This run uses the ASAP7 PDK with modified .lib files. The gates' delay, capacitance and power values were changed, so the results differ from those of the original ASAP7. The other PDK files (.lef, .gds, wire RC) are unchanged.

## config.mk

```make
export PLATFORM = asap7
export DESIGN_NAME = frame_mem_arbiter
export DESIGN_NICKNAME = d
export VERILOG_FILES = /design/src/rtl/frame_mem_arbiter.sv
export SDC_FILE = /design/constraint.sdc
export NUM_CORES = 1
export LEC_CHECK = 0
export ABC_AREA = 1
export BUFFER_PORTS_ARGS = -buffer_cell BUFx2_ASAP7_75t_R
export CAP_MARGIN = 20
export CORE_MARGIN = 2
export CORE_UTILIZATION = 37
export CORNER = TC
export CTS_CLUSTER_SIZE = 40
export DETAILED_ROUTE_END_ITERATION = 10
export GPL_TIMING_DRIVEN = 1
export SLEW_MARGIN = 15
export SYNTH_ARGS = -nofsm -noshare
export SYNTH_HDL_FRONTEND = slang
export SYNTH_SLANG_ARGS = --single-unit
export TC_NLDM_LIB_FILES = /design/modified/asap7sc7p5t_AO_RVT_TT_nldm_211120.lib /design/modified/asap7sc7p5t_INVBUF_RVT_TT_nldm_220122.lib /design/modified/asap7sc7p5t_OA_RVT_TT_nldm_211120.lib /design/modified/asap7sc7p5t_SIMPLE_RVT_TT_nldm_211120.lib /design/modified/asap7sc7p5t_SEQ_RVT_TT_nldm_220123.lib
```

## constraint.sdc

```tcl
# times in ps, capacitances in fF
create_clock -name clock -period 780 [get_ports clock]
set_input_delay 39 -clock clock [delete_from_list [all_inputs] [get_ports clock]]
set_output_delay 39 -clock clock [all_outputs]
set_load 3 [all_outputs]
```

## src/rtl/frame_mem_arbiter.sv

```systemverilog
// Two-requester burst arbiter for the frame memory command port.
// Display reads win by default; a starvation counter forces writes through.
module frame_mem_arbiter #(
  parameter int ADDR_WIDTH     = 22,
  parameter int BURST_LEN      = 16,
  parameter int BEAT_CNT_WIDTH = 5,
  parameter int WR_MAX_WAIT    = 64,
  parameter int WAIT_CNT_WIDTH = 7
) (
  input  logic                  clock,
  input  logic                  reset,
  input  logic                  rd_req,
  input  logic [ADDR_WIDTH-1:0] rd_addr,
  output logic                  rd_gnt,
  output logic                  rd_done,
  input  logic                  wr_req,
  input  logic [ADDR_WIDTH-1:0] wr_addr,
  output logic                  wr_gnt,
  output logic                  wr_done,
  output logic                  mem_cmd_valid,
  input  logic                  mem_cmd_ready,
  output logic                  mem_cmd_we,
  output logic [ADDR_WIDTH-1:0] mem_cmd_addr,
  input  logic                  mem_beat,
  output logic                  busy,
  output logic                  owner
);

  typedef enum logic [1:0] {
    IDLE,
    ISSUE,
    BURST,
    DONE
  } state_e;

  localparam logic [BEAT_CNT_WIDTH-1:0] LAST_BEAT =
    BEAT_CNT_WIDTH'(BURST_LEN - 1);
  localparam logic [WAIT_CNT_WIDTH-1:0] WAIT_MAX =
    WAIT_CNT_WIDTH'(WR_MAX_WAIT);

  state_e                    state_q, state_d;
  logic [BEAT_CNT_WIDTH-1:0] beat_q, beat_d;
  logic [WAIT_CNT_WIDTH-1:0] wait_q, wait_d;
  logic [ADDR_WIDTH-1:0]     addr_q, addr_d;
  logic                      rd_gnt_q, rd_gnt_d;
  logic                      wr_gnt_q, wr_gnt_d;
  logic                      we_q, we_d;
  logic                      owner_q, owner_d;
  logic                      grant_rd, grant_wr;
  logic                      wr_starved;

  always_comb begin
    state_d    = state_q;
    beat_d     = beat_q;
    wait_d     = wait_q;
    addr_d     = addr_q;
    rd_gnt_d   = 1'b0;
    wr_gnt_d   = 1'b0;
    we_d       = we_q;
    owner_d    = owner_q;
    grant_rd   = 1'b0;
    grant_wr   = 1'b0;
    wr_starved = (wait_q >= WAIT_MAX);

    unique case (state_q)
      IDLE: begin
        if (wr_req && wr_starved) begin
          grant_wr = 1'b1;
        end else if (rd_req) begin
          grant_rd = 1'b1;
        end else if (wr_req) begin
          grant_wr = 1'b1;
        end
        if (grant_rd || grant_wr) begin
          state_d  = ISSUE;
          rd_gnt_d = grant_rd;
          wr_gnt_d = grant_wr;
          we_d     = grant_wr;
          owner_d  = grant_wr;
          addr_d   = grant_wr ? wr_addr : rd_addr;
        end
      end
      ISSUE: begin
        if (mem_cmd_ready) begin
          beat_d  = '0;
          state_d = BURST;
        end
      end
      BURST: begin
        if (mem_beat) begin
          beat_d = beat_q + BEAT_CNT_WIDTH'(1);
          if (beat_q == LAST_BEAT) begin
            state_d = DONE;
          end
        end
      end
      DONE: begin
        state_d = IDLE;
      end
      default: begin
        state_d = IDLE;
      end
    endcase

    // The gnt cycle still sees wr_req high, so it must not count as waiting.
    if (!wr_req || grant_wr || wr_gnt_q) begin
      wait_d = '0;
    end else if (!wr_starved) begin
      wait_d = wait_q + WAIT_CNT_WIDTH'(1);
    end
  end

  always_ff @(posedge clock) begin
    if (reset) begin
      state_q  <= IDLE;
      beat_q   <= '0;
      wait_q   <= '0;
      addr_q   <= '0;
      rd_gnt_q <= 1'b0;
      wr_gnt_q <= 1'b0;
      we_q     <= 1'b0;
      owner_q  <= 1'b0;
    end else begin
      state_q  <= state_d;
      beat_q   <= beat_d;
      wait_q   <= wait_d;
      addr_q   <= addr_d;
      rd_gnt_q <= rd_gnt_d;
      wr_gnt_q <= wr_gnt_d;
      we_q     <= we_d;
      owner_q  <= owner_d;
    end
  end

  assign rd_gnt        = rd_gnt_q;
  assign wr_gnt        = wr_gnt_q;
  assign mem_cmd_valid = (state_q == ISSUE);
  assign mem_cmd_we    = we_q;
  assign mem_cmd_addr  = addr_q;
  assign rd_done       = (state_q == DONE) && !owner_q;
  assign wr_done       = (state_q == DONE) && owner_q;
  assign busy          = (state_q != IDLE);
  assign owner         = owner_q;

endmodule

```

## asap7_excerpts/config.mk

```make
# From asap7/config.mk (excerpt)
# The design's config.mk overrides what is set with ?=.
export DONT_USE_CELLS          = *x1p*_ASAP7* *xp*_ASAP7*
export DONT_USE_CELLS          += SDF* ICG*
export MIN_ROUTING_LAYER       ?= M2
export MIN_CLK_ROUTING_LAYER   ?= M4
export MAX_ROUTING_LAYER       ?= M7
```

## asap7_excerpts/tech.lef

```lef
# From asap7/lef/asap7_tech_1x_201209.lef (excerpt)
LAYER M2
  TYPE ROUTING ;
  DIRECTION HORIZONTAL ;
  WIDTH 0.018 ;
  PITCH 0.045 0.036 ;
END M2
LAYER M3
  TYPE ROUTING ;
  DIRECTION VERTICAL ;
  PITCH 0.036 ;
  WIDTH 0.018 ;
END M3
LAYER M4
  TYPE ROUTING ;
  DIRECTION HORIZONTAL ;
  PITCH 0.048 ;
  WIDTH 0.024 ;
END M4
LAYER M5
  TYPE ROUTING ;
  DIRECTION VERTICAL ;
  PITCH 0.048 ;
  WIDTH 0.024 ;
END M5
LAYER M6
  TYPE ROUTING ;
  DIRECTION HORIZONTAL ;
  PITCH 0.064 ;
  WIDTH 0.032 ;
END M6
LAYER M7
  TYPE ROUTING ;
  DIRECTION VERTICAL ;
  PITCH 0.064 ;
  WIDTH 0.032 ;
  TYPE ROUTING ;
  DIRECTION VERTICAL ;
END M7
# From asap7/lef/asap7sc7p5t_28_R_1x_220121a.lef (excerpt)
SITE asap7sc7p5t
  CLASS CORE ;
  SIZE 0.054 BY 0.270 ;
END asap7sc7p5t
```

## asap7_excerpts/setRC.tcl

```tcl
# From asap7/setRC.tcl (excerpt)
# Resistance in kohm and capacitance in fF, per um of wire. Final timing uses extracted values instead.
set_layer_rc -layer M2 -resistance 4.62311E-02 -capacitance 1.84542E-01
set_layer_rc -layer M3 -resistance 3.63251E-02 -capacitance 1.53955E-01
set_layer_rc -layer M4 -resistance 2.03083E-02 -capacitance 1.89434E-01
set_layer_rc -layer M5 -resistance 1.93005E-02 -capacitance 1.71593E-01
set_layer_rc -layer M6 -resistance 1.18619E-02 -capacitance 1.76146E-01
set_layer_rc -layer M7 -resistance 1.25311E-02 -capacitance 1.47030E-01
set_wire_rc -signal -resistance 3.23151E-02 -capacitance 1.73323E-01
set_wire_rc -clock -resistance 5.13971E-02 -capacitance 1.44549E-01
```

## asap7_excerpts/modified/cells.lib

```liberty
/* Modified .lib (not the original ASAP7 values) */
/* Excerpt of the modified library that the flow read. It holds, for a selection of cell families,
   the type with the most total area after synthesis of run 1. Some cells of the worst setup path
   after synthesis of run 1 are included. Delay tables are given for some arcs of that path, cut to
   the rows and columns near its slews and loads. Where several tables fit an arc's edges, the
   slowest sets its delay; tables that set no delay on this path are left out. Further tables are
   examples, with their first few index points only. Units and nominal conditions, the same in each
   file, are given once. Other cells, attributes and tables are omitted. */
/* /design/modified/asap7sc7p5t_AO_RVT_TT_nldm_211120.lib (modified) */
library (asap7sc7p5t_AO_RVT_TT_nldm_211120) {
  delay_model : table_lookup;
  capacitive_load_unit (1,ff);
  leakage_power_unit : "1pW";
  time_unit : "1ps";
  voltage_unit : "1V";
  nom_voltage : 0.7;
  lu_table_template (delay_template_7x7_x1) {
    variable_1 : input_net_transition;
    variable_2 : total_output_net_capacitance;
  }
  cell (AO21x1_ASAP7_75t_R) {
    area : 0.08748;
    leakage_power () {
      value : 112.84;
    }
    pin (Y) {
      direction : output;
      function : "(A1 * A2) + (B)";
      max_capacitance : 46.08;
    }
    pin (A1) {
      direction : input;
      capacitance : 0.472621;
    }
    pin (A2) {
      direction : input;
      capacitance : 0.484517;
    }
    pin (B) {
      direction : input;
      capacitance : 0.485126;
    }
  }
  cell (AOI21x1_ASAP7_75t_R) {
    area : 0.11664;
    pin (Y) {
      direction : output;
      function : "(!A1 * !B) + (!A2 * !B)";
      max_capacitance : 23.04;
      timing () {
        related_pin : "B";
        timing_sense : negative_unate;
        timing_type : combinational;
        when : "(A1 * !A2)";
        cell_rise (delay_template_7x7_x1) {
          index_1 ("40, 80");
          index_2 ("2.88, 5.76");
          values ( \
            "40.0156, 55.2023", \
            "52.5849, 72.0147" \
          );
        }
      }
    }
    pin (A1) {
      direction : input;
      capacitance : 0.945642;
    }
    pin (A2) {
      direction : input;
      capacitance : 0.818796;
    }
    pin (B) {
      direction : input;
      capacitance : 0.964215;
    }
  }
}
/* /design/modified/asap7sc7p5t_INVBUF_RVT_TT_nldm_220122.lib (modified) */
library (asap7sc7p5t_INVBUF_RVT_TT_nldm_211120) {
  lu_table_template (delay_template_7x7_x1) {
    variable_1 : input_net_transition;
    variable_2 : total_output_net_capacitance;
  }
  cell (BUFx2_ASAP7_75t_R) {
    area : 0.0729;
    leakage_power () {
      value : 135.062;
    }
    pin (Y) {
      direction : output;
      function : "A";
      max_capacitance : 92.16;
    }
    pin (A) {
      direction : input;
      capacitance : 0.42208;
    }
  }
  cell (BUFx6f_ASAP7_75t_R) {
    area : 0.1458;
    pin (Y) {
      direction : output;
      function : "A";
      max_capacitance : 184.32;
      timing () {
        related_pin : "A";
        timing_sense : positive_unate;
        timing_type : combinational;
        cell_fall (delay_template_7x7_x1) {
          index_1 ("40, 80");
          index_2 ("2.88, 5.76");
          values ( \
            "39.2741, 42.6273", \
            "51.233, 54.8832" \
          );
        }
      }
    }
    pin (A) {
      direction : input;
      capacitance : 0.950267;
    }
  }
  cell (INVx1_ASAP7_75t_R) {
    area : 0.04374;
    leakage_power () {
      value : 26.6026;
    }
    pin (Y) {
      direction : output;
      function : "!A";
      max_capacitance : 46.08;
    }
    pin (A) {
      direction : input;
      capacitance : 0.626127;
    }
  }
  cell (INVx3_ASAP7_75t_R) {
    area : 0.0729;
    pin (Y) {
      direction : output;
      function : "!A";
      max_capacitance : 92.16;
      timing () {
        related_pin : "A";
        timing_sense : negative_unate;
        timing_type : combinational;
        cell_fall (delay_template_7x7_x1) {
          index_1 ("40, 80");
          index_2 ("2.88, 5.76, 11.52");
          values ( \
            "27.8824, 38.381, 54.0641", \
            "36.7196, 51.3233, 73.0082" \
          );
        }
      }
    }
    pin (A) {
      direction : input;
      capacitance : 1.78453;
    }
  }
}
/* /design/modified/asap7sc7p5t_OA_RVT_TT_nldm_211120.lib (modified) */
library (asap7sc7p5t_OA_RVT_TT_nldm_211120) {
  lu_table_template (delay_template_7x7_x1) {
    variable_1 : input_net_transition;
    variable_2 : total_output_net_capacitance;
  }
  cell (OAI21x1_ASAP7_75t_R) {
    area : 0.11664;
    leakage_power () {
      value : 86.8527;
    }
    pin (Y) {
      direction : output;
      function : "(!A1 * !A2) + (!B)";
      max_capacitance : 46.08;
      timing () {
        related_pin : "A1";
        timing_sense : negative_unate;
        timing_type : combinational;
        cell_rise (delay_template_7x7_x1) {
          index_1 ("5, 10, 20");
          index_2 ("0.72, 1.44");
          values ( \
            "18.5969, 23.7265", \
            "21.3275, 26.5086", \
            "26.9914, 32.4414" \
          );
        }
      }
    }
    pin (A1) {
      direction : input;
      capacitance : 0.901044;
    }
    pin (A2) {
      direction : input;
      capacitance : 0.771523;
    }
    pin (B) {
      direction : input;
      capacitance : 1.01306;
    }
  }
}
/* /design/modified/asap7sc7p5t_SIMPLE_RVT_TT_nldm_211120.lib (modified) */
library (asap7sc7p5t_SIMPLE_RVT_TT_nldm_211120) {
  lu_table_template (delay_template_7x7_x1) {
    variable_1 : input_net_transition;
    variable_2 : total_output_net_capacitance;
  }
  power_lut_template (power_template_7x7_x1) {
    variable_1 : input_transition_time;
    variable_2 : total_output_net_capacitance;
  }
  cell (AND3x1_ASAP7_75t_R) {
    area : 0.08748;
    leakage_power () {
      value : 56.4256;
    }
    pin (Y) {
      direction : output;
      function : "(A * B * C)";
      max_capacitance : 46.08;
      timing () {
        related_pin : "A";
        timing_sense : positive_unate;
        timing_type : combinational;
        cell_rise (delay_template_7x7_x1) {
          index_1 ("5, 10");
          index_2 ("0.72, 1.44");
          values ( \
            "22.3413, 26.1993", \
            "23.663, 27.5693" \
          );
        }
      }
      internal_power () {
        related_pin : "C";
        rise_power (power_template_7x7_x1) {
          index_1 ("5, 10");
          index_2 ("0.72, 1.44, 2.88");
          values ( \
            "0.0807658, 0.084289, 0.0880757", \
            "0.0781099, 0.0814716, 0.085281" \
          );
        }
      }
    }
    pin (A) {
      direction : input;
      capacitance : 0.513087;
    }
    pin (B) {
      direction : input;
      capacitance : 0.481123;
    }
    pin (C) {
      direction : input;
      capacitance : 0.480492;
    }
  }
  cell (NAND2x1_ASAP7_75t_R) {
    area : 0.08748;
    leakage_power () {
      value : 60.2154;
    }
    pin (Y) {
      direction : output;
      function : "(!A) + (!B)";
      max_capacitance : 46.08;
      internal_power () {
        related_pin : "B";
        rise_power (power_template_7x7_x1) {
          index_1 ("5, 10");
          index_2 ("0.72, 1.44");
          values ( \
            "0.153177, 0.15927", \
            "0.147151, 0.151925" \
          );
        }
      }
    }
    pin (A) {
      direction : input;
      capacitance : 0.712932;
    }
    pin (B) {
      direction : input;
      capacitance : 0.713038;
    }
  }
  cell (NAND2x2_ASAP7_75t_R) {
    area : 0.1458;
    pin (Y) {
      direction : output;
      function : "(!A) + (!B)";
      max_capacitance : 92.16;
      timing () {
        related_pin : "A";
        timing_sense : negative_unate;
        timing_type : combinational;
        cell_fall (delay_template_7x7_x1) {
          index_1 ("40, 80, 160");
          index_2 ("2.88, 5.76");
          values ( \
            "24.9204, 33.055", \
            "31.2617, 41.669", \
            "38.3297, 52.7447" \
          );
        }
      }
    }
    pin (A) {
      direction : input;
      capacitance : 1.38388;
    }
    pin (B) {
      direction : input;
      capacitance : 1.46845;
    }
  }
  cell (NOR2x2_ASAP7_75t_R) {
    area : 0.1458;
    leakage_power () {
      value : 100.117;
    }
    pin (Y) {
      direction : output;
      function : "(!A * !B)";
      max_capacitance : 92.16;
      timing () {
        related_pin : "B";
        timing_sense : negative_unate;
        timing_type : combinational;
        cell_rise (delay_template_7x7_x1) {
          index_1 ("20, 40");
          index_2 ("1.44, 2.88");
          values ( \
            "21.8736, 28.1776", \
            "27.848, 36.0724" \
          );
        }
      }
    }
    pin (A) {
      direction : input;
      capacitance : 1.89217;
    }
    pin (B) {
      direction : input;
      capacitance : 2.00981;
    }
  }
  cell (OR2x2_ASAP7_75t_R) {
    area : 0.08748;
    leakage_power () {
      value : 79.5986;
    }
    pin (Y) {
      direction : output;
      function : "(A) + (B)";
      max_capacitance : 92.16;
      timing () {
        related_pin : "A";
        timing_sense : positive_unate;
        timing_type : combinational;
        cell_rise (delay_template_7x7_x1) {
          index_1 ("5, 10, 20");
          index_2 ("1.44, 2.88");
          values ( \
            "26.1661, 30.9373", \
            "28.6611, 33.4548", \
            "33.4233, 38.1552" \
          );
        }
      }
    }
    pin (A) {
      direction : input;
      capacitance : 0.532053;
    }
    pin (B) {
      direction : input;
      capacitance : 0.546802;
    }
  }
}
/* /design/modified/asap7sc7p5t_SEQ_RVT_TT_nldm_220123.lib (modified) */
library (asap7sc7p5t_SEQ_RVT_TT_nldm_220123) {
  lu_table_template (delay_template_7x7) {
    variable_1 : input_net_transition;
    variable_2 : total_output_net_capacitance;
  }
  power_lut_template (passive_power_template_7x1) {
    variable_1 : input_transition_time;
  }
  cell (DFFHQNx1_ASAP7_75t_R) {
    area : 0.2916;
    leakage_power () {
      value : 117.166;
    }
    pin (QN) {
      direction : output;
      function : "IQN";
      max_capacitance : 46.08;
      timing () {
        related_pin : "CLK";
        timing_sense : non_unate;
        timing_type : rising_edge;
        cell_rise (delay_template_7x7) {
          index_1 ("5, 10");
          index_2 ("2.88, 5.76");
          values ( \
            "67.4552, 82.4928", \
            "69.4134, 84.449" \
          );
        }
      }
    }
    pin (CLK) {
      direction : input;
      capacitance : 0.332315;
      internal_power () {
        when : "(!D * !QN)";
        fall_power (passive_power_template_7x1) {
          index_1 ("5, 10");
          values ( \
            "0.723035, 0.71871" \
          );
        }
      }
    }
    pin (D) {
      direction : input;
      capacitance : 0.391175;
    }
    ff (IQN,IQNN) {
      clocked_on : "CLK";
      next_state : "!D";
    }
  }
}
```

The following results are with the modified .lib, not the original.
The excerpt's cells in the synthesized netlist of run 1
{"cell_type": "DFFHQNx1", "count": 39, "area_um2": 11.372}
{"cell_type": "NAND2x1", "count": 59, "area_um2": 5.161}
{"cell_type": "AND3x1", "count": 36, "area_um2": 3.149}
{"cell_type": "NOR2x2", "count": 19, "area_um2": 2.770}
{"cell_type": "AO21x1", "count": 26, "area_um2": 2.274}
{"cell_type": "INVx1", "count": 44, "area_um2": 1.925}
{"cell_type": "AOI21x1", "count": 12, "area_um2": 1.400}
{"cell_type": "OAI21x1", "count": 8, "area_um2": 0.933}
{"cell_type": "BUFx2", "count": 10, "area_um2": 0.729}
{"cell_type": "BUFx6f", "count": 2, "area_um2": 0.292}
{"cell_type": "NAND2x2", "count": 1, "area_um2": 0.146}
{"cell_type": "OR2x2", "count": 1, "area_um2": 0.087}
{"cell_type": "INVx3", "count": 1, "area_um2": 0.073}
{"cell_type": "other types (7)", "count": 21, "area_um2": 2.085}
{"cell_type": "total", "count": 279, "area_um2": 32.397}

Slew, load and delay along the worst setup path after synthesis of run 1
OpenSTA, ideal clock, no wires.
{"block": "synth_path_start", "path_type": "reg2reg", "launch_clk_at_ps": 0.0}
{"cell_type": "DFFHQNx1", "arc": "CLK to QN", "edge_in_out": "rise to rise", "input_slew_ps": 0.0, "output_load_fF": 4.40, "cell_delay_ps": 73.4}
{"cell_type": "NAND2x2", "arc": "A to Y", "edge_in_out": "rise to fall", "input_slew_ps": 56.1, "output_load_fF": 4.85, "cell_delay_ps": 33.7}
{"cell_type": "AOI21x1", "arc": "B to Y", "edge_in_out": "fall to rise", "input_slew_ps": 43.0, "output_load_fF": 5.03, "cell_delay_ps": 52.5}
{"cell_type": "INVx3", "arc": "A to Y", "edge_in_out": "rise to fall", "input_slew_ps": 72.5, "output_load_fF": 3.30, "cell_delay_ps": 37.1}
{"cell_type": "BUFx6f", "arc": "A to Y", "edge_in_out": "fall to fall", "input_slew_ps": 42.7, "output_load_fF": 4.90, "cell_delay_ps": 42.4}
{"cell_type": "AO21x1", "arc": "A1 to Y", "edge_in_out": "fall to fall", "input_slew_ps": 16.6, "output_load_fF": 2.00, "cell_delay_ps": 37.8}
{"cell_type": "NOR2x2", "arc": "B to Y", "edge_in_out": "fall to rise", "input_slew_ps": 24.9, "output_load_fF": 0.39, "cell_delay_ps": 18.4}
{"block": "synth_path_end", "arrival_time_ps": 295.3, "t_required_ps": 755.7, "setup_slack_ps": 460.3}

The following results are with the modified .lib, not the original.
==> impl_metrics.env, run 1 <==
export IMPL_drt_antenna_violating_nets=0
export IMPL_power_static_leakage_nw=21.9
export IMPL_ctsRootBufferMaster="BUFx2_ASAP7_75t_R"
export IMPL_postSynthAreaPerCell_um2=0.116
export IMPL_initial_utilization_pct=38.0
export IMPL_cts_inserted_buffers=5
export IMPL_io_buffers=79
export IMPL_layout_nets=407
export IMPL_vias=2376
export IMPL_cts_max_path_buffers=2
export IMPL_first_global_vias=2289
export IMPL_detailed_place_hpwl_um=559
export IMPL_worst_setup_path_start_kind="flip-flop"
export IMPL_period_minus_slack_ps=355
export IMPL_ff2ff_setup_slack_ps=425
export IMPL_ff_latch_area_um2=11.4
export IMPL_crit_path_max_fanout=23
export IMPL_insertion_delay_of_the_later_clocked_pin_in_the_worst_skew_pair_ps=72
export IMPL_post_route_cells_drive_above_1_share_pct=33.9
export IMPL_wl_per_cell_um=1.63
export IMPL_drt_total_wl_um=694
export IMPL_timing_critical_path_from="state_q[0]"
export IMPL_synth_sequential_area_ratio_pct=35.1
export IMPL_critical_path_reg2reg_startpoint="state_q[0]"
export IMPL_slew_at_the_pin_with_the_worst_max_slew_slack_ps=150
export IMPL_via_per_inst=5.59
export IMPL_pin_count=80
export IMPL_fillers=494
export IMPL_layout_cells_most_common="BUFx2_ASAP7_75t_R"
export IMPL_layout_cells_most_common_list="BUFx2_ASAP7_75t_R, NAND2x1_ASAP7_75t_R, INVx1_ASAP7_75t_R"
export IMPL_period_share_pct=45.5
export IMPL_dieArea_um2=178
export IMPL_tritoncts="done"
export IMPL_finalWeightedCongestion=0.550
export IMPL_rr_worst_depth=6
export IMPL_syn_to_layout_area_delta_pct=23.7
export IMPL_final_hold_violation_count=0
export IMPL_drtIter0Drc=58
export IMPL_worst_hold_path_type="in -> reg"
export IMPL_relSlewSlack_pct=53.1
export IMPL_global_route_overflow_total=0
export IMPL_ys_seq_elements=39
export IMPL_timing_worst_setup_path_type="reg -> reg"
export IMPL_clock_skew_final_ps=5.55
export IMPL_worstPathArrival_ps=410
export IMPL_syn_area_um2=32.4
export IMPL_fp_dieW_um=13.4
export IMPL_detail_route_drc_violations=0
export IMPL_report_final_setup_viol=0
export IMPL_clk_transition_reported_paths_ps=40
export IMPL_placement_rows=34
export IMPL_synth_cell_types=20
export IMPL_multi_input_area_um2=18.0
export IMPL_cts_resized=0
export IMPL_design_core_area_um2=85.3
export IMPL_vdd_ir_drop_max_mv=0.897
export IMPL_globalRouteTotalUtil_pct=4.77
export IMPL_timing_final_max_slew_violations=0
export IMPL_max_cap_violations=0
export IMPL_syn_num_nets=329
export IMPL_cts_htree_levels=2
export IMPL_yosys_warnings=1
export IMPL_diodes=0
export IMPL_grt_first_pass_wirelength_mm=1.11
export IMPL_drt_pass1_iterations=3
export IMPL_worst_r2r_endpoint="mem_cmd_addr[19]"
export IMPL_cellPowerDensity_nw_per_um2=4110
export IMPL_setup_crit_end_kind="flip-flop"
export IMPL_grt_setup_unrepaired="false"
export IMPL_endpoint="mem_cmd_addr[19]"
export IMPL_post_layout_total_power_mw=0.165
export IMPL_totalNegativeSetupSlack_ps=0
export IMPL_grt_max_degree=30
export IMPL_tritoncts_num_sinks=39
export IMPL_die_h_um=13.4
export IMPL_clock_fmax_mhz=2820
export IMPL_worstPathRequired_ps=835
export IMPL_synthCells=279
export IMPL_outcome="completed"
## kinds of logic (layout without fill, tap and decap cells)
kind of cell	count (synthesis)	after routing	synth area share, %
AO/OA/AOI/OAI	47	47	14.8
buffers and inverters	57	135	9.32
flip-flops	39	39	35.1
AND/OR/NAND/NOR	136	136	40.8
## synthesized netlist by cell type (all sizes together)
cell,count,area share (%)
NAND2,60,16
NOR2,26,10
BUF,12,3.2
AND3,36,9.7
AO21,26,7.0
NAND3,1,0.50
OAI21,8,2.9
OR2,1,0.27
OR3,1,0.27
AOI211,1,0.54
AND4,1,0.32
AOI21,12,4.3
AND2,9,2.4
DFFHQN,39,35
NOR3,1,0.50
INV,45,6.2
## metal layers
metal	up-vias	routed length [um]	global-route usage, %
M1	1023	-	-
M2	1168	268	9.75
M3	135	293	8.66
M4	50	76	2.66
M5	0	55	2.47
M6	0	0	0
M7	-	0	0
## power breakdown
| part | switching [mW] | internal (mW) | leakage [nW] |
|---|---|---|---|
| sequential | 0.00363 | 0.0856 | 4.46 |
| combinational | 0.0296 | 0.0232 | 17.0 |
| clock | 0.0145 | 0.00806 | 0.432 |
| total | 0.0477 | 0.117 | 21.9 |
## sequential cells by signal, summed over array words and instances (netlist names)
name and cells:
state_q 2, wait_q 7, beat_q 5, wr_gnt 1
rd_gnt 1, mem_cmd_addr 22, owner 1
## area by class of cell
| cell class | instances | share of cell area (%) |
|---|---|---|
| Clock inverter | 1 | 0.146 |
| Sequential cell | 39 | 28.4 |
| Tap cell | 68 | 4.95 |
| Inverter | 45 | 4.99 |
| Multi-Input combinational cell | 183 | 44.9 |
| Clock buffer | 6 | 1.09 |
| Timing Repair Buffer | 83 | 15.5 |
## worst min path at each step
stage                start     end  slack [ps]  depth (start not counted)
floorplan           rd_req  rd_gnt          40                          1
global placement    rd_req  rd_gnt          74                          2
detailed placement  rd_req  rd_gnt          73                          2
CTS                 rd_req  rd_gnt           9                          3
global route        rd_req  rd_gnt           8                          3
finish              rd_req  rd_gnt          12                          3
## timing repair
action                                 CTS  global route
endpoints found under the hold margin    1             0
hold buffers                             1             0
setup buffers                            0             0
## stage by stage
step	setup WS, ps	utilization, %	std cells	cell area, um2	hold slack [ps]
final	425	47.0	425	40.1	12.0
after detailed placement	356	46.3	417	39.5	73.4
after CTS	424	47.0	425	40.1	8.79
after global placement	313	46.0	415	39.2	74.1
after global routing	404	47.0	425	40.1	8.04
after floorplan	460	-	279	32.4	40.1
## critical path, cell delays in order (launching register included)
cell	delay [ps]
DFFHQNx1_ASAP7_75t_R	90
NAND2x2_ASAP7_75t_R	27
AOI21x1_ASAP7_75t_R	40
BUFx6f_ASAP7_75t_R	45
INVx3_ASAP7_75t_R	51
AO21x1_ASAP7_75t_R	58
NOR2x2_ASAP7_75t_R	20
Note: power is estimated with default switching activity, not from simulation.
==> run 2: changes to the inputs <==
--- a/config.mk
+++ b/config.mk
@@ -5,7 +5,7 @@
 export SDC_FILE = /design/constraint.sdc
 export NUM_CORES = 1
 export LEC_CHECK = 0
-export ABC_AREA = 1
+export ABC_AREA = 0
 export BUFFER_PORTS_ARGS = -buffer_cell BUFx2_ASAP7_75t_R
 export CAP_MARGIN = 20
 export CORE_MARGIN = 2
==> constraint.sdc (replaced) <==
# times in ps, capacitances in fF
create_clock -name clock -period 320 [get_ports clock]
set_input_delay 16 -clock clock [delete_from_list [all_inputs] [get_ports clock]]
set_output_delay 16 -clock clock [all_outputs]
set_load 3 [all_outputs]
The following results are with the modified .lib, not the original.
==> run 2 against run 1 <==
Clock skew is 2.1 ps higher. First-iteration DRC count down 52%. Sequential cell count unchanged. Largest cell class unchanged.
==> impl_metrics.env, run 2 <==
export IMPL_max_cap_violations=0
export IMPL_clk_transition_reported_paths_ps=43
export IMPL_power_static_leakage_nw=23.8
export IMPL_synthAdderAreaFrac_pct=0
export IMPL_detailed_place_hpwl_um=562
export IMPL_worstPathRequired_ps=389
export IMPL_timing_final_max_slew_violations=0
export IMPL_cts_max_path_buffers=2
export IMPL_drtIter0Drc=28
export IMPL_relSlewSlack_pct=76.7
export IMPL_via_per_inst=6.02
export IMPL_yosys_area_share_simple_pct=10.6
export IMPL_hold_worst_slack_ps=6.45
export IMPL_synth_xor_xnor_area_share_pct=1.08
export IMPL_vias=2383
export IMPL_placedCellCount=383
export IMPL_critical_path_cell_by_cell="OA211x2, BUFx6f, OA21x2, OA21x2"
export IMPL_post_dp_cell_area_um2=36.8
export IMPL_ctsRootBufferMaster="BUFx2_ASAP7_75t_R"
export IMPL_clock_fmax_mhz=3200
export IMPL_grt_setup_unrepaired="false"
export IMPL_tritoncts="done"
export IMPL_period_minus_slack_ps=312
export IMPL_fp_dieW_um=13.0
export IMPL_postLayoutSetupSlackWorst_ps=7.80
export IMPL_global_route_overflow_total=0
export IMPL_crit_path_max_fanout=13
export IMPL_period_share_pct=97.6
export IMPL_setup_crit_end_kind="flip-flop"
export IMPL_critPathMaxStageDelay_ps=99
export IMPL_syn_num_nets=296
export IMPL_design_core_area_um2=76.5
export IMPL_postSynthAreaPerCell_um2=0.121
export IMPL_drt_total_wl_um=717
export IMPL_clock_skew_final_ps=7.60
export IMPL_drt_pass1_iterations=3
export IMPL_vdd_ir_drop_max_mv=1.87
export IMPL_yosys_warnings=1
export IMPL_diodes=0
export IMPL_synth_ff_type="DFFHQNx1_ASAP7_75t_R"
export IMPL_tritoncts_num_sinks=39
export IMPL_rr_worst_depth=4
export IMPL_stdcell_count=396
export IMPL_synth_compound_area_share_pct=37.6
export IMPL_layout_cells_most_common="BUFx2_ASAP7_75t_R"
export IMPL_wl_per_cell_um=1.81
export IMPL_largest_register_ffs=22
export IMPL_synth_async_sr_flop_share_pct=0
export IMPL_synth_cell_types=23
export IMPL_postLayoutCellArea_um2=38.0
export IMPL_insertion_delay_of_the_later_clocked_pin_in_the_worst_skew_pair_ps=73
export IMPL_worst_hold_path_type="in -> reg"
export IMPL_top_layer_used="M5"
export IMPL_synthDominantCellAreaShare_pct=38.3
export IMPL_grt_first_pass_wirelength_mm=1.13
export IMPL_syn_to_layout_area_delta_pct=27.8
export IMPL_die_h_um=13.0
export IMPL_detail_route_drc_violations=0
export IMPL_routed_wl_m3_um=300
export IMPL_io_buffers=79
export IMPL_timing_worst_setup_path_type="reg -> reg"
export IMPL_wl_m4_um=86
export IMPL_layout_nets=381
export IMPL_grt_max_degree=24
export IMPL_syn_area_um2=29.7
export IMPL_dieArea_um2=168
export IMPL_ff2ff_setup_slack_ps=8
export IMPL_dominant_cell_by_count_in_the_synthesized_netlist="OA21x2_ASAP7_75t_R"
export IMPL_first_global_vias=2271
export IMPL_final_hold_violation_count=0
export IMPL_layout_cells_most_common_list="BUFx2_ASAP7_75t_R, OA21x2_ASAP7_75t_R, DFFHQNx1_ASAP7_75t_R"
export IMPL_drt_antenna_violating_nets=0
export IMPL_globalRouteTotalUtil_pct=5.20
export IMPL_synth_top_cell_by_area="DFFHQNx1_ASAP7_75t_R"
export IMPL_worstPathArrival_ps=382
export IMPL_cellPowerDensity_nw_per_um2=9810
export IMPL_synthCells=246
export IMPL_cts_inserted_buffers=5
export IMPL_placement_rows=32
export IMPL_min_delay_path_depth=3
export IMPL_main_combinational_cell_family_by_area_after_synthesis="compound AO/OA/AOI/OAI gates"
export IMPL_critical_path_top_cell_by_count="OA21x2_ASAP7_75t_R"
export IMPL_post_place_ws_ps=0.290
export IMPL_slew_at_the_pin_with_the_worst_max_slew_slack_ps=74.6
export IMPL_report_final_setup_viol=0
export IMPL_worst_setup_path_start_kind="flip-flop"
export IMPL_fillers=447
export IMPL_ys_top_cells_by_count="OA21x2_ASAP7_75t_R, DFFHQNx1_ASAP7_75t_R, INVx1_ASAP7_75t_R, AO21x1_ASAP7_75t_R, BUFx2_ASAP7_75t_R"
export IMPL_pin_count=80
export IMPL_drt_m2_wl_um=277
export IMPL_synth_sequential_area_ratio_pct=38.3
export IMPL_post_route_cells_drive_above_1_share_pct=58.7
export IMPL_cts_htree_levels=2
export IMPL_finalWeightedCongestion=0.548
export IMPL_initial_utilization_pct=38.8
export IMPL_synth_top_cells_by_area="DFFHQNx1_ASAP7_75t_R, OA21x2_ASAP7_75t_R, AO21x1_ASAP7_75t_R"
export IMPL_ys_seq_elements=39
export IMPL_crit_path_top_delay_cell="OA211x2_ASAP7_75t_R"
export IMPL_outcome="completed"
-- run 2: area by class of cell --
type / count / area (um2) / share of cell area (%)
clock buffer: 6 / 0.437 / 1.15
clock inverter: 2 / 0.117 / 0.307
inverter: 40 / 1.81 / 4.76
multi-input combinational: 147 / 14.7 / 38.7
sequential: 39 / 11.4 / 30.0
tap: 64 / 1.87 / 4.92
timing repair buffer: 98 / 7.67 / 20.2
-- run 2: kinds of logic (layout without fill, tap and decap cells) --
kind of cell    count (synthesis)  count (layout)
compound gates                111             111
xor+xnor                        2               2
buf+inv                        60             146
flops                          39              39
simple gates                   34              34
-- run 2: what timing repair did --
item	4_1_cts	5_1_grt
hold buffers	2	2
endpoints found under the hold margin	2	2
pin swaps	1	2
resized for setup	1	6
setup endpoints to repair	11	7
setup buffers	1	0
-- run 2: metal layers --
layer / up-vias / track usage, %
M1: 994 / -
M2: 1217 / 10.9
M7: - / 0
M3: 131 / 9.44
M4: 41 / 2.95
M5: 0 / 2.27
M6: 0 / 0
-- run 2: critical path, delay by kind of cell (launching register included) --
| kind | cells | cell delay (ps) |
|---|---|---|
| buffers and inverters | 1 | 46 |
| AO/OA/AOI/OAI | 3 | 182 |
| flip-flops | 1 | 79 |
-- run 2: report_power, final --
| part | internal (mW) | switching, mW | total, mW |
|---|---|---|---|
| combinational | 0.0589 | 0.0490 | 0.108 |
| clock | 0.0207 | 0.0370 | 0.0578 |
| sequential | 0.202 | 0.00459 | 0.207 |
-- run 2: path summary, 6_finish.rpt --
kind | start | to
max reg2reg | state_q[1] | mem_cmd_addr[12]
min reg2reg | wait_q[2] | wait_q[3]
min | wr_addr[6] | mem_cmd_addr[6]
max | state_q[1] | mem_cmd_addr[12]
-- run 2: stage by stage --
step / total power, mW / utilization, % / TNS [ps]
after floorplan: 0.292 / - / -7.00
after detailed placement: 0.321 / 48.1 / 0
after CTS: 0.373 / 49.2 / 0
final: 0.372 / 49.6 / 0
after global routing: 0.385 / 49.6 / 0
after global placement: 0.321 / 48.1 / 0
==> run 3: changes to the inputs <==
--- a/config.mk
+++ b/config.mk
@@ -6,10 +6,10 @@
 export NUM_CORES = 1
 export LEC_CHECK = 0
 export ABC_AREA = 0
-export BUFFER_PORTS_ARGS = -buffer_cell BUFx2_ASAP7_75t_R
+export BUFFER_PORTS_ARGS = -buffer_cell BUFx4_ASAP7_75t_R
 export CAP_MARGIN = 20
 export CORE_MARGIN = 2
-export CORE_UTILIZATION = 37
+export CORE_UTILIZATION = 35
 export CORNER = TC
 export CTS_CLUSTER_SIZE = 40
 export DETAILED_ROUTE_END_ITERATION = 10
The following results are with the modified .lib, not the original.
==> run 3 against run 2 <==
Critical path depth unchanged. Hold slack improved by 8.7 ps. Setup slack better by 2.7 ps. Clock power is 8.1% lower. Critical path type unchanged.
==> impl_metrics.env, run 3 (same netlist as run 2, synthesis figures left out) <==
export IMPL_drt_total_wl_um=717
export IMPL_setup_crit_end_kind="flip-flop"
export IMPL_final_hold_violation_count=0
export IMPL_pin_count=80
export IMPL_clk_transition_reported_paths_ps=39
export IMPL_stdcell_count=395
export IMPL_slew_at_the_pin_with_the_worst_max_slew_slack_ps=68.8
export IMPL_first_global_vias=2228
export IMPL_design_core_area_um2=81.3
export IMPL_placement_rows=33
export IMPL_timing_final_max_slew_violations=0
export IMPL_worst_hold_path_type="in -> reg"
export IMPL_relSlewSlack_pct=78.5
export IMPL_post_route_cells_drive_above_1_share_pct=58.4
export IMPL_grt_max_degree=19
export IMPL_cellPowerDensity_nw_per_um2=9500
export IMPL_totalNegativeSetupSlack_ps=0
export IMPL_worstPathArrival_ps=379
export IMPL_worstPathRequired_ps=390
export IMPL_timing_worst_setup_path_type="reg -> reg"
export IMPL_power_static_leakage_nw=28.0
export IMPL_insertion_delay_of_the_later_clocked_pin_in_the_worst_skew_pair_ps=72
export IMPL_critical_path_top_cell_by_count="OA21x2_ASAP7_75t_R"
export IMPL_routed_wl_m3_um=279
export IMPL_die_h_um=13.2
export IMPL_placedCellCount=386
export IMPL_drtIter0Drc=20
export IMPL_via_per_inst=5.81
export IMPL_cts_htree_levels=2
export IMPL_wl_m4_um=74
export IMPL_fp_dieW_um=13.2
export IMPL_diodes=0
export IMPL_clock_fmax_mhz=3230
export IMPL_vdd_ir_drop_max_mv=2.08
export IMPL_tritoncts_num_sinks=39
export IMPL_critical_path_cell_by_cell="OA211x2, BUFx3, OA21x2, OA21x2"
export IMPL_critical_path_top_delay_family="compound AO/OA/AOI/OAI gates"
export IMPL_layout_cells_most_common_list="BUFx4_ASAP7_75t_R, OA21x2_ASAP7_75t_R, DFFHQNx1_ASAP7_75t_R"
export IMPL_initial_utilization_pct=36.5
export IMPL_post_layout_total_power_mw=0.379
export IMPL_worst_setup_path_start_kind="flip-flop"
export IMPL_report_final_setup_viol=0
export IMPL_crit_path_top_delay_cell="OA211x2_ASAP7_75t_R"
export IMPL_tritoncts="done"
export IMPL_cp_num_buf_inv=1
export IMPL_grt_first_pass_wirelength_mm=1.14
export IMPL_globalRouteTotalUtil_pct=5.04
export IMPL_max_cap_violations=0
export IMPL_largest_register_ffs=22
export IMPL_clock_skew_final_ps=5.56
export IMPL_io_buffers=79
export IMPL_wl_per_cell_um=1.82
export IMPL_drt_antenna_violating_nets=0
export IMPL_vias=2294
export IMPL_detailed_place_hpwl_um=568
export IMPL_cts_inserted_buffers=5
export IMPL_crit_path_max_fanout=8
export IMPL_finalWeightedCongestion=0.520
export IMPL_drt_m2_wl_um=320
export IMPL_dieArea_um2=175
export IMPL_critPathMaxStageDelay_ps=101
export IMPL_layout_cells_most_common="BUFx4_ASAP7_75t_R"
export IMPL_outcome="completed"
export IMPL_global_route_overflow_total=0
export IMPL_layout_nets=380
export IMPL_detail_route_drc_violations=0
export IMPL_period_minus_slack_ps=310
export IMPL_period_share_pct=96.7
export IMPL_cts_max_path_buffers=2
export IMPL_drt_pass1_iterations=2
export IMPL_ctsRootBufferMaster="BUFx2_ASAP7_75t_R"
export IMPL_ff2ff_setup_slack_ps=10
export IMPL_syn_to_layout_area_delta_pct=34.5
-- run 3: tightest hold or removal path, cell delays in order --
cell	delay, ps
BUFx2_ASAP7_75t_R	19
BUFx4_ASAP7_75t_R	36
OR4x1_ASAP7_75t_R	25
INVx1_ASAP7_75t_R	13
-- run 3: final timing paths --
path	start	endpoint	depth (start not counted)
setup / recovery	state_q[1]	mem_cmd_addr[13]	4
hold / removal	reset	rd_gnt	4
setup reg to reg	state_q[1]	mem_cmd_addr[13]	4
hold reg to reg	wait_q[3]	wait_q[3]	2
-- run 3: routing by layer --
metal	vias up	global-route usage (%)	share of wire, %
M1	990	-	-
M2	1142	11.5	45
M3	125	8.31	39
M4	37	2.86	10
M5	0	2.27	6.0
M6	0	0	0
M7	-	0	0
-- run 3: per-stage QoR --
stage | hold WS, ps | worst slack [ps] | area (um2) | util, %
after global routing | 7.41 | -0.536 | 39.9 | 49.1
after floorplan | 17.2 | -7.00 | 29.7 | -
after global placement | 62.7 | 10.9 | 39.3 | 48.3
final | 15.1 | 10.5 | 39.9 | 49.1
after CTS | 12.2 | 9.98 | 39.8 | 49.0
after detailed placement | 63.2 | 10.9 | 39.3 | 48.3
-- run 3: power by group --
part | internal [mW] | leakage [nW] | switching (mW)
clock | 0.0186 | 0.405 | 0.0345
sequential | 0.202 | 4.46 | 0.00407
combinational | 0.0712 | 23.1 | 0.0490
-- run 3: area by class of cell --
type                       count  area, um2
tap                           66       1.92
multi-input combinational    147       14.6
inverter                      40       1.79
timing repair buffer          97       9.78
sequential                    39       11.4
fill                         439       41.4
clock buffer                   6      0.437
-- run 3: timing repair --
item	CTS	global route
setup buffers	0	1
hold buffers	2	0
endpoints found under the hold margin	2	0
setup endpoints to repair	0	1
resized for setup	0	1
